## src/rtl/frame_dump_pkg.sv

```systemverilog
// Shared types and constants for the frame dump sequencer.
package frame_dump_pkg;

  typedef enum logic [2:0] {
    ST_IDLE  = 3'd0,
    ST_SYNC0 = 3'd1,
    ST_SYNC1 = 3'd2,
    ST_ADDR  = 3'd3,
    ST_LATCH = 3'd4,
    ST_SEND  = 3'd5,
    ST_CSUM  = 3'd6,
    ST_DONE  = 3'd7
  } state_e;

  localparam logic [7:0] DEF_SYNC0      = 8'hA5;
  localparam logic [7:0] DEF_SYNC1      = 8'h5A;
  localparam int         BYTES_PER_WORD = 4;

  // Modulo-256 running sum of payload bytes.
  function automatic logic [7:0] csum_add(input logic [7:0] acc, input logic [7:0] b);
    return acc + b;
  endfunction

endpackage

```

## src/rtl/frame_dump_ctrl_uart_pacer.sv

```systemverilog
// Idle-gap pacer: a byte may be written only after the UART has been quiet
// for a full counter span.
module uart_pacer #(
  parameter int HOLDOFF_BITS = 13
) (
  input  logic clk,
  input  logic rst_n,
  input  logic uart_busy_i,
  input  logic uart_wr_o,
  output logic ready
);

  logic [HOLDOFF_BITS-1:0] cnt_r;

  // Holdoff counter: cleared by any UART activity, otherwise saturating up-count.
  always_ff @(posedge clk or negedge rst_n) begin
    if (!rst_n) begin
      cnt_r <= {HOLDOFF_BITS{1'b0}};
    end else if (uart_busy_i || uart_wr_o) begin
      cnt_r <= {HOLDOFF_BITS{1'b0}};
    end else if (!(&cnt_r)) begin
      cnt_r <= cnt_r + {{(HOLDOFF_BITS-1){1'b0}}, 1'b1};
    end else begin
      cnt_r <= cnt_r;
    end
  end

  assign ready = (&cnt_r) && !uart_busy_i && !uart_wr_o;

endmodule

```

## src/rtl/frame_dump_ctrl.sv

```systemverilog
// Streams the downsampled buffer over the UART as sync header + MSB-first words.
// Optional trailing checksum byte when FRAME_DUMP_CHECKSUM_EN is defined.
module frame_dump_ctrl
  import frame_dump_pkg::*;
#(
  parameter int          WIDTH        = 40,
  parameter int          HEIGHT       = 30,
  parameter int          XW           = 6,
  parameter int          YW           = 5,
  parameter int          HOLDOFF_BITS = 13,
  parameter int          CONTINUOUS   = 1,
  parameter logic [7:0]  SYNC0        = DEF_SYNC0,
  parameter logic [7:0]  SYNC1        = DEF_SYNC1
) (
  input  logic          sys_clk_i,
  input  logic          sys_rst_n_i,
  input  logic          start_i,
  input  logic          abort_i,
  output logic [XW-1:0] read_x_o,
  output logic [YW-1:0] read_y_o,
  input  logic [31:0]   read_data_i,
  output logic          uart_wr_o,
  output logic [7:0]    uart_dat_o,
  input  logic          uart_busy_i,
  output logic          busy_o,
  output logic          frame_done_o
);

  state_e        state_r, state_s;
  logic [XW-1:0] x_r, x_s;
  logic [YW-1:0] y_r, y_s;
  logic [31:0]   shreg_r, shreg_s;
  logic [1:0]    idx_r, idx_s;
  logic          wr_r, wr_s;
  logic [7:0]    dat_r, dat_s;
  logic          done_r, done_s;
  logic          busy_r, busy_s;
  logic          ready_s;
  logic          last_x_s, last_y_s;
`ifdef FRAME_DUMP_CHECKSUM_EN
  logic [7:0]    csum_r, csum_s;
`endif

  uart_pacer #(.HOLDOFF_BITS(HOLDOFF_BITS)) u_pacer (
    .clk         (sys_clk_i),
    .rst_n       (sys_rst_n_i),
    .uart_busy_i (uart_busy_i),
    .uart_wr_o   (wr_r),
    .ready       (ready_s)
  );

  assign last_x_s = (x_r == XW'(WIDTH - 1));
  assign last_y_s = (y_r == YW'(HEIGHT - 1));

  // Next-state, address walk and next values of all registered outputs.
  always_comb begin
    state_s = state_r;
    x_s     = x_r;
    y_s     = y_r;
    shreg_s = shreg_r;
    idx_s   = idx_r;
    wr_s    = 1'b0;
    dat_s   = dat_r;
    done_s  = 1'b0;
`ifdef FRAME_DUMP_CHECKSUM_EN
    csum_s  = csum_r;
`endif
    if (abort_i && (state_r != ST_IDLE)) begin
      state_s = ST_IDLE;
      x_s     = {XW{1'b0}};
      y_s     = {YW{1'b0}};
    end else begin
      case (state_r)
        ST_IDLE: begin
          x_s = {XW{1'b0}};
          y_s = {YW{1'b0}};
          if (start_i || (CONTINUOUS != 0)) begin
            state_s = ST_SYNC0;
          end else begin
            state_s = ST_IDLE;
          end
        end
        ST_SYNC0: begin
`ifdef FRAME_DUMP_CHECKSUM_EN
          csum_s = 8'h00;
`endif
          if (ready_s) begin
            wr_s    = 1'b1;
            dat_s   = SYNC0;
            state_s = ST_SYNC1;
          end else begin
            state_s = ST_SYNC0;
          end
        end
        ST_SYNC1: begin
          if (ready_s) begin
            wr_s    = 1'b1;
            dat_s   = SYNC1;
            state_s = ST_ADDR;
          end else begin
            state_s = ST_SYNC1;
          end
        end
        // Address has been on the buffer port for this cycle; data lands next.
        ST_ADDR:  state_s = ST_LATCH;
        ST_LATCH: begin
          shreg_s = read_data_i;
          idx_s   = 2'd0;
          state_s = ST_SEND;
        end
        ST_SEND: begin
          if (ready_s) begin
            wr_s    = 1'b1;
            dat_s   = shreg_r[31:24];
            shreg_s = {shreg_r[23:0], 8'h00};
            idx_s   = idx_r + 2'd1;
`ifdef FRAME_DUMP_CHECKSUM_EN
            csum_s  = csum_add(csum_r, shreg_r[31:24]);
`endif
            if (idx_r == 2'(BYTES_PER_WORD - 1)) begin
              if (last_x_s && last_y_s) begin
`ifdef FRAME_DUMP_CHECKSUM_EN
                state_s = ST_CSUM;
`else
                state_s = ST_DONE;
`endif
              end else if (last_x_s) begin
                x_s     = {XW{1'b0}};
                y_s     = y_r + YW'(1);
                state_s = ST_ADDR;
              end else begin
                x_s     = x_r + XW'(1);
                state_s = ST_ADDR;
              end
            end else begin
              state_s = ST_SEND;
            end
          end else begin
            state_s = ST_SEND;
          end
        end
        ST_CSUM: begin
`ifdef FRAME_DUMP_CHECKSUM_EN
          if (ready_s) begin
            wr_s    = 1'b1;
            dat_s   = csum_r;
            state_s = ST_DONE;
          end else begin
            state_s = ST_CSUM;
          end
`else
          state_s = ST_IDLE;
`endif
        end
        ST_DONE: begin
          done_s  = 1'b1;
          state_s = ST_IDLE;
        end
        default: state_s = ST_IDLE;
      endcase
    end
    busy_s = (state_s != ST_IDLE);
  end

  // State, datapath and output registers.
  always_ff @(posedge sys_clk_i or negedge sys_rst_n_i) begin
    if (!sys_rst_n_i) begin
      state_r <= ST_IDLE;
      x_r     <= {XW{1'b0}};
      y_r     <= {YW{1'b0}};
      shreg_r <= 32'h0000_0000;
      idx_r   <= 2'd0;
      wr_r    <= 1'b0;
      dat_r   <= 8'h00;
      done_r  <= 1'b0;
      busy_r  <= 1'b0;
    end else begin
      state_r <= state_s;
      x_r     <= x_s;
      y_r     <= y_s;
      shreg_r <= shreg_s;
      idx_r   <= idx_s;
      wr_r    <= wr_s;
      dat_r   <= dat_s;
      done_r  <= done_s;
      busy_r  <= busy_s;
    end
  end

`ifdef FRAME_DUMP_CHECKSUM_EN
  // Payload checksum accumulator.
  always_ff @(posedge sys_clk_i or negedge sys_rst_n_i) begin
    if (!sys_rst_n_i) begin
      csum_r <= 8'h00;
    end else begin
      csum_r <= csum_s;
    end
  end
`endif

  assign read_x_o     = x_r;
  assign read_y_o     = y_r;
  assign uart_wr_o    = wr_r;
  assign uart_dat_o   = dat_r;
  assign busy_o       = busy_r;
  assign frame_done_o = done_r;

endmodule

```

## config.mk

```make
export PLATFORM = ihp-sg13g2
export DESIGN_NAME = frame_dump_ctrl
export DESIGN_NICKNAME = d
export VERILOG_FILES = /design/src/rtl/frame_dump_pkg.sv /design/src/rtl/frame_dump_ctrl_uart_pacer.sv /design/src/rtl/frame_dump_ctrl.sv
export SDC_FILE = /design/constraint.sdc
export NUM_CORES = 1
export LEC_CHECK = 0
export BUFFER_PORTS_ARGS = -buffer_cell sg13g2_buf_2
export CAP_MARGIN = 0
export CORE_UTILIZATION = 50
export CTS_CLUSTER_DIAMETER = 60
export DETAILED_ROUTE_END_ITERATION = 12
export GPL_ROUTABILITY_DRIVEN = 0
export MAX_ROUTING_LAYER = Metal4
export PLACE_DENSITY = 0.73
export SLEW_MARGIN = 10
export SYNTH_ARGS = -nofsm -noshare
export SYNTH_HDL_FRONTEND = slang
export SYNTH_HIERARCHICAL = 1
export SYNTH_SLANG_ARGS = --single-unit
export TNS_END_PERCENT = 20
```

## constraint.sdc

```tcl
create_clock -name sys_clk_i -period 2.4 [get_ports sys_clk_i]
set_input_delay 0.12 -clock sys_clk_i [delete_from_list [all_inputs] [get_ports sys_clk_i]]
set_output_delay 0.12 -clock sys_clk_i [all_outputs]
set_load 0.005 [all_outputs]
```

# After elaboration in Yosys (flattened, before gate mapping)

Index checks and enable logic that the tools add are counted.

Add/sub/neg operators: 4
Eq/ne operators: 18
Muxes and demuxes: 34
Bitwise operators: 1
Reduce and logical (&&, ||, !) cells: 20

Operator list:

| operator              | number |
|---|---|
| $pmux 32 s2           | 1 |
| $mux 32               | 1 |
| $mux 6                | 5 |
| $mux 13               | 2 |
| $mux 5                | 5 |
| $mux 8                | 3 |
| $pmux 8 s3            | 1 |
| $pmux 3 s7            | 1 |
| $add 13x1->13 const B | 1 |
| $reduce_and 13->1     | 1 |
| $eq 3x3->1 const B    | 4 |
| $mux 3                | 4 |
| $ne 3x3->1 const B    | 4 |
| $pmux 6 s2            | 1 |
| $reduce_bool 3->1     | 4 |
| $pmux 5 s2            | 1 |
| $reduce_and 5->1      | 2 |
| $add 6x1->6 const B   | 1 |
| $eq 3x2->1 const B    | 2 |
| $eq 6x6->1 const B    | 1 |
| $mux 1                | 6 |
| $ne 2x2->1 const B    | 3 |
| $add 5x1->5 const B   | 1 |
| $eq 5x5->1 const B    | 1 |
| other kinds (16)      | 21 |

Bits in registers: 72
Input bits: 37
Logic and storage cells: 87

# Depth between registers and ports, before layout

Gate-level depths: netlist (run 1).

Word-level depth: 8
Gate-level depth with buffers: 10
Gate-level depth less buffers: 8

# Modules after synthesis

Netlist (run 1), hierarchy kept.

Modules (own cells, without submodules):

| module          | instances | cells an instance | area an instance (um^2) |
|---|---|---|---|
| frame_dump_ctrl | 1         | 284               | 5475.5 |
| uart_pacer      | 1         | 72                | 1210.2 |

# Worst setup path after synthesis (run 1)

OpenSTA, ideal clock, no wires.

Path kind: reg2reg
From: register u_pacer.cnt_r[0]
To: register shreg_r[10]
Library setup time: 0.122 ns
Arrival time: 1.670 ns
Data required time: 2.278 ns
Path slack: 0.608 ns
Cell stages (with the launch flop): 8
Buffers on the path: 1
Clock period less this slack: 1.792 ns
Cell sequence: dfrbpq_1 nand3_1 or2_2 nor4_1 inv_1 a21oi_2 buf_8 mux2_1

Cells in the longest elaborated chain, start to end: 5

RTL lines:

| item                              | line                             | source |
|---|---|---|
| from (decl)                       | frame_dump_ctrl_uart_pacer.sv:13 | `logic [HOLDOFF_BITS-1:0] cnt_r;` |
| from (signal assigned)            | frame_dump_ctrl_uart_pacer.sv:18 | `cnt_r <= {HOLDOFF_BITS{1'b0}};` |
| from (signal assigned)            | frame_dump_ctrl_uart_pacer.sv:20 | `cnt_r <= {HOLDOFF_BITS{1'b0}};` |
| from (signal assigned)            | frame_dump_ctrl_uart_pacer.sv:22 | `cnt_r <= cnt_r + {{(HOLDOFF_BITS-1){1'b0}}, 1'b1};` |
| $reduce_and 13->1                 | frame_dump_ctrl_uart_pacer.sv:28 | `assign ready = (&cnt_r) && !uart_busy_i && !uart_wr_o;` |
| $logic_and 1x1->1 (2 in series)   | frame_dump_ctrl_uart_pacer.sv:28 |  |
| net ready_s                       | frame_dump_ctrl.sv:38            | `logic ready_s;` |
| $ne 2x2->1 (no source line)       | n/a                              |  |
| $reduce_and 3->1 (no source line) | n/a                              |  |
| to (signal assigned)              | frame_dump_ctrl.sv:181           | `shreg_r <= shreg_s;` |
| to (decl)                         | frame_dump_ctrl.sv:32            | `logic [31:0] shreg_r, shreg_s;` |

The timed path passes the listed nets, and every way through them passes these cells.
A chain may end at the register's enable or synchronous reset.

# Worst setup path after layout (run 1)

From: register u_pacer.cnt_r[0]
To: register x_r[5] (netlist: read_x_o[5])

Cells in the longest elaborated chain, start to end: 5

RTL lines:

| item                              | line                             | source |
|---|---|---|
| $reduce_and 13->1                 | frame_dump_ctrl_uart_pacer.sv:28 |  |
| $logic_and 1x1->1 (2 in series)   | frame_dump_ctrl_uart_pacer.sv:28 |  |
| net ready_s                       | frame_dump_ctrl.sv:38            |  |
| $ne 3x3->1 (no source line)       | n/a                              |  |
| $reduce_and 4->1 (no source line) | n/a                              |  |
| to (signal assigned)              | frame_dump_ctrl.sv:169           | `x_r <= {XW{1'b0}};` |
| to (signal assigned)              | frame_dump_ctrl.sv:179           | `x_r <= x_s;` |
| to (decl)                         | frame_dump_ctrl.sv:30            | `logic [XW-1:0] x_r, x_s;` |

The timed path passes the listed nets, and every way through them passes these cells.

==> results of run 1 <==
routing by layer:
metal | part of all wire | up-vias
Metal1 | - | 1532
Metal2 | 0.56 | 1238
Metal3 | 0.42 | 49
Metal5 | 0 | -
Metal4 | 0.018 | 0
power by group through the flow:
stage               Clock [mW]  Combinational (mW)  Sequential [mW]
finish                   0.839              0.0795             1.63
global route             0.909              0.0886             1.63
CTS                      0.858              0.0801             1.63
detailed placement           0              0.0720             1.65
global placement             0              0.0706             1.65
floorplan                    0              0.0270             1.65
worst min-delay path by stage:
stage | to | slack, ns | cells after the start
detailed placement | uart_dat_o[7] | 0.28 | 2
finish | u_pacer/cnt_r[7] | 0.05 | 4
CTS | u_pacer/cnt_r[7] | 0.02 | 4
global placement | uart_dat_o[2] | 0.27 | 2
global route | u_pacer/cnt_r[7] | 0.02 | 4
floorplan | busy_o | 0.22 | 0
layout by cell type (no fill, tap or decap), types with 2 or more instances in the layout:
cell,instances
a21o_1,7
a21oi_1,21
a221oi_1,2
a22oi_1,10
and2_1,11
and3_1,3
and4_1,4
buf_1,28
buf_2,58
buf_8,16
dfrbpq_1,72
dlygate4sd3_1,8
inv_1,28
mux2_1,45
mux2_2,4
nand2_1,29
nand2b_1,3
nand3_1,15
nand3b_1,3
nand4_1,8
nor2_1,15
nor2_2,3
nor2b_1,4
nor2b_2,2
nor3_1,9
nor3_2,3
nor4_1,4
o21ai_1,33
or2_1,3
or3_1,2
or4_1,2
critical path, delay by kind of cell, from the launching register on:
family	cells	cell delay [ns]
flops	1	0.21
buf+inv	2	0.32
simple gates	6	0.89
compound gates	2	0.38
stage by stage:
stage	cell area, um2	total power [mW]	util	hold WS (ns)	worst slack [ns]
6_report	7770	2.55	0.595	0.0461	0.492
5_1_grt	7770	2.63	0.595	0.0177	0.250
4_1_cts	7770	2.57	0.595	0.0232	0.479
3_5_place_dp	7200	1.72	0.552	0.276	0.497
3_3_place_gp	7200	1.72	0.552	0.272	0.538
2_1_floorplan	6690	1.67	-	0.217	0.608
logic make-up (layout without fill, tap and decap cells):
kind of cell	count (synthesis)	after routing	share of synthesized area
AND/OR/NAND/NOR	126	126	0.179
multiplexers	49	49	0.134
flip-flops	72	72	0.528
AO/OA/AOI/OAI	74	74	0.109
XOR/XNOR	1	1	0.00217
buffers and inverters	34	139	0.0478
layout make-up:
| class | instances | area, um2 |
|---|---|---|
| clock buffers | 17 | 392 |
| fillers | 690 | 5290 |
| multi-input cells | 250 | 2840 |
| clock inverters | 8 | 43.5 |
| inverters | 20 | 109 |
| flip-flops and latches | 72 | 3530 |
| repair buffers | 94 | 860 |
sequential cells by signal, indices dropped and copies added, names as in the netlist:
signal,cells
idx_r,2
uart_wr_o,1
uart_dat_o,8
frame_done_o,1
state_r,3
shreg_r,32
read_x_o,6
u_pacer/cnt_r,13
read_y_o,5
busy_o,1
==> impl_metrics.tcl, run 1 <==
set metrics [dict create \
    status "complete, but fails checks" \
    violations "fanout limit" \
    worstSetupStartpointType "register" \
    grt_pass1_vias 3005 \
    grt_pass1_wl_mm 18.0 \
    syn_area_per_cell_um2 18.8 \
    worstPathRequired_ns 2.62 \
    dp.final_hpwl_mm 8.30 \
    ys_top_cells_by_count "72 x dfrbpq_1, 45 x mux2_1, 33 x o21ai_1" \
    die-area_mm2 0.0227 \
    clk_latency_ns 0.33 \
    syn_area_mm2 0.00669 \
    cts_tree "done" \
    clkTransAtPathRegs_ns 0.03 \
    seq_area_frac_synth 0.528 \
    yosys-top-cells-area "dfrbpq_1 53%, mux2_1 12%, o21ai_1 4.5%" \
    wl_metal4_um 199 \
    dr.pass1.iters 4 \
    io_buffers 57 \
    slowest_delay_ns 0.32 \
    use_metal4 0.00102 \
    holdBufCountCts 8 \
    cts_buffers 17 \
    synth_top_area_cell "dfrbpq_1" \
    grt_max_degree 17 \
    critPathCapture "read_x_o[5]" \
    crit_chain "nand3_1, buf_1, or2_2, nor4_1, buf_1, and2_1, a221oi_1, a221oi_1, nor2b_1, or2_1" \
    vdd_drop_max_mv 5.05 \
    min_from "uart_busy_i" \
    viasPerCell 6.11 \
    hp-class "input pin to register" \
    power_switching_uw 370 \
    clock.fmax_mhz 524 \
    top_usage_layer "Metal2" \
    cap_violations 0 \
    power_frac_comb 0.031 \
    layout-drive-gt1-share 0.197 \
    ios 59 \
    clockBufferDepth 2 \
    drt_iter0_markers 175 \
    crit_fanout 6 \
    routedWlPerCell_um 23.8 \
    initial_core_util 0.512 \
    leakage_nw 374 \
    drv_fanout 1 \
    p_int_mw 2.18 \
    finalNonFillerCells 461 \
    critical_path.startpoint "u_pacer/cnt_r[0]" \
    row_count 30 \
    postCtsSetupRepairBufs 0 \
    clkSinkCount 72 \
    post_cts_resized 0 \
    nWellTaps 0 \
    synth-seq-cells 72 \
    cp-end-kind "register" \
    finalWirelength_mm 11.0 \
    yosysUniqueCellTypes 37 \
    vias 2819 \
    grt.overflow.total 0 \
    yosysMostFrequentCell "dfrbpq_1" \
    nets 492 \
    drc 0 \
    finalHoldViolCount 0 \
    reg2reg_depth 10 \
    ant_nets 0 \
    placedCellCount 428 \
    tns_ns 0 \
    area_growth_pct 16.2 \
    pwr-share-seq 0.640 \
    r2r_setup_slack_ns 0.49 \
    synth-warning-count 4 \
    fin_crit_ns 1.91 \
    worst_pin_slew_ns 0.334 \
    synth_top_area_frac 0.528 \
    maxSlewHeadroom 0.867 \
    rsz0062_at_grt "false" \
    die_x_um 151 \
    reg2reg_from "u_pacer/cnt_r[0]" \
    ys.flop_type "dfrbpq_1" \
    clockRootBuffer "buf_4" \
    setup_viol_count_final 0 \
    synth_cells 356 \
    powerDensity_mw_per_mm2 328 \
    slew_violations 0 \
    cpMaxStageDelayCell "nor4_1" \
    htreeDepth 4 \
    r2r-end "read_x_o[5]" \
    n_antenna_cell 0 \
    finalCritPeriodShare 0.795 \
    wl_metal2_mm 6.12 \
    die_height_um 151 \
    worst-endpoint-arrival_ns 2.12 \
    synth_fp_nets 393 \
    path_class "register to register" \
    use_metal2 0.178 \
    wl_metal3_mm 4.63 \
    core_area_mm2 0.0131 \
    fin_skew_ns 0.00351 \
    clockPowerShare 0.329 \
    grt_usage 0.0967 \
    antenna_found_initial 0 \
    grt_util_metal3 0.108 \
    netSwitchingFraction 0.145 \
]
No activity file was read; power rests on OpenSTA's default activity.
==> run 2: changes to the inputs <==
Clock period 2.4 ns to 1.84 ns, I/O delays scaled along.
==> run 2 against run 1 <==
The flow still finishes with violations (fanout limit); sequential share of layout area shrank 0.44 points; combinational power increased by 36%; fmax is 15% higher; via count rose by 0.60%; sequential power rose by 31%; setup slack lost 0.31 ns; critical path type unchanged; highest routed layer unchanged.
==> impl_metrics.tcl, run 2 (synthesis results as in run 1) <==
set metrics [dict create \
    dr.pass1.iters 4 \
    grt_max_degree 17 \
    worstSetupStartpointType "register" \
    finalNonFillerCells 469 \
    drv_fanout 1 \
    cts_buffers 17 \
    ant_nets 0 \
    vdd_drop_max_mv 3.87 \
    nWellTaps 0 \
    placedCellCount 432 \
    status "complete, but fails checks" \
    vias 2836 \
    leakage_nw 376 \
    powerDensity_mw_per_mm2 423 \
    htreeDepth 4 \
    path_class "register to register" \
    n_antenna_cell 0 \
    layout-drive-gt1-share 0.194 \
    clockBufferDepth 2 \
    regMostFlops "shreg_r" \
    area_growth_pct 17.4 \
    die_x_um 151 \
    drc 0 \
    slowest_delay_ns 0.23 \
    dp.final_hpwl_mm 8.57 \
    row_count 30 \
    final_cell_mix "72 x dfrbpq_1, 58 x buf_2, 45 x mux2_1" \
    finalHoldViolCount 0 \
    cpMaxStageDelayCell "buf_1" \
    worst_pin_slew_ns 0.445 \
    grt_usage 0.100 \
    cp_num_buf_inv 3 \
    io_buffers 57 \
    die-area_mm2 0.0227 \
    violations "fanout limit" \
    slew_violations 0 \
    worst-endpoint-arrival_ns 1.87 \
    worstPathRequired_ns 2.05 \
    maxSlewHeadroom 0.822 \
    final_common_cell "dfrbpq_1" \
    clk_latency_ns 0.33 \
    total_power_mw 3.32 \
    crit_fanout 8 \
    antenna_found_initial 0 \
    finalCritPeriodShare 0.903 \
    clkTransAtPathRegs_ns 0.03 \
    r2r_setup_slack_ns 0.18 \
    viasPerCell 6.05 \
    finalWirelength_mm 11.4 \
    die_height_um 151 \
    setup_viol_count_final 0 \
    clockRootBuffer "buf_4" \
    largest_reg_flops 32 \
    final.fill_count 659 \
    clock.fmax_mhz 602 \
    fin_crit_ns 1.66 \
    hp-class "input pin to register" \
    nets 500 \
    cap_violations 0 \
    cts_tree "done" \
    grt.overflow.total 0 \
    crit_chain "nand3_1, or2_2, nor4_1, buf_2, inv_1, a21oi_2, buf_1, mux2_2" \
    drt_iter0_markers 167 \
    cp-end-kind "register" \
    initial_core_util 0.512 \
    fin_skew_ns 0.00360 \
    core_area_mm2 0.0131 \
    routedWlPerCell_um 24.3 \
    grt_pass1_vias 3055 \
    clkSinkCount 72 \
    grt_pass1_wl_mm 18.6 \
    ios 59 \
    crit_family "buffers and inverters" \
]
## run 2: cell types whose count changed in the layout (fill, tap and decap cells not counted), sizes merged
cell         previous run  this run
buf                   103       109
dlygate4sd3             8        10
## run 2: metal layers
metal,global-route usage,routed length [um]
Metal5,-,0
Metal4,0.000611,246
Metal3,0.109,4700
Metal2,0.189,6440
## run 2: timing repair
| item | CTS | global route |
|---|---|---|
| setup buffers | 0 | 2 |
| endpoints found under the hold margin | 9 | 3 |
| setup endpoints to repair | 0 | 4 |
| resized for setup | 0 | 0 |
| hold buffers | 9 | 1 |
## run 2: worst register-to-register path: cells and delay by family, from the launching register on
kind,cells,stage delay (ns)
AO/OA/AOI/OAI,1,0.12
buffers and inverters,3,0.51
flip-flops,1,0.20
multiplexers,1,0.23
AND/OR/NAND/NOR,3,0.48
## run 2: per-stage QoR
step / worst slack, ns / instance area, um2 / utilization / TNS (ns) / hold slack (ns)
floorplan: 0.0480 / 6690 / - / 0 / 0.189
global placement: 0.181 / 7230 / 0.554 / 0 / 0.268
detailed placement: 0.162 / 7230 / 0.554 / 0 / 0.270
CTS: 0.144 / 7820 / 0.598 / 0 / 0.00545
global route: -0.00992 / 7850 / 0.601 / -0.0125 / 0.00721
finish: 0.179 / 7850 / 0.601 / 0 / 0.0277
## run 2: path summary, 6_finish.rpt
| check | from | cells after the start | to |
|---|---|---|---|
| min reg2reg | uart_dat_o[7] | 2 | uart_dat_o[7] |
| max | u_pacer/cnt_r[2] | 8 | shreg_r[15] |
| min | abort_i | 3 | frame_done_o |
| min in group asynchronous | sys_rst_n_i | 2 | read_y_o[3] |
| max in group asynchronous | sys_rst_n_i | 4 | uart_dat_o[7] |
| max reg2reg | u_pacer/cnt_r[2] | 8 | shreg_r[15] |
## run 2: area by class of cell
class	count	area, um2	share of cell area
clock buffers	17	392	0.0499
clock inverters	8	43.5	0.00555
inverters	20	109	0.0139
multi-input cells	250	2840	0.362
flip-flops and latches	72	3530	0.449
repair buffers	102	936	0.119
## run 2: power by group
group / internal [mW] / total, mW / switching, mW
combinational: 0.0549 / 0.108 / 0.0526
clock: 0.667 / 1.09 / 0.421
sequential: 2.12 / 2.13 / 0.00409
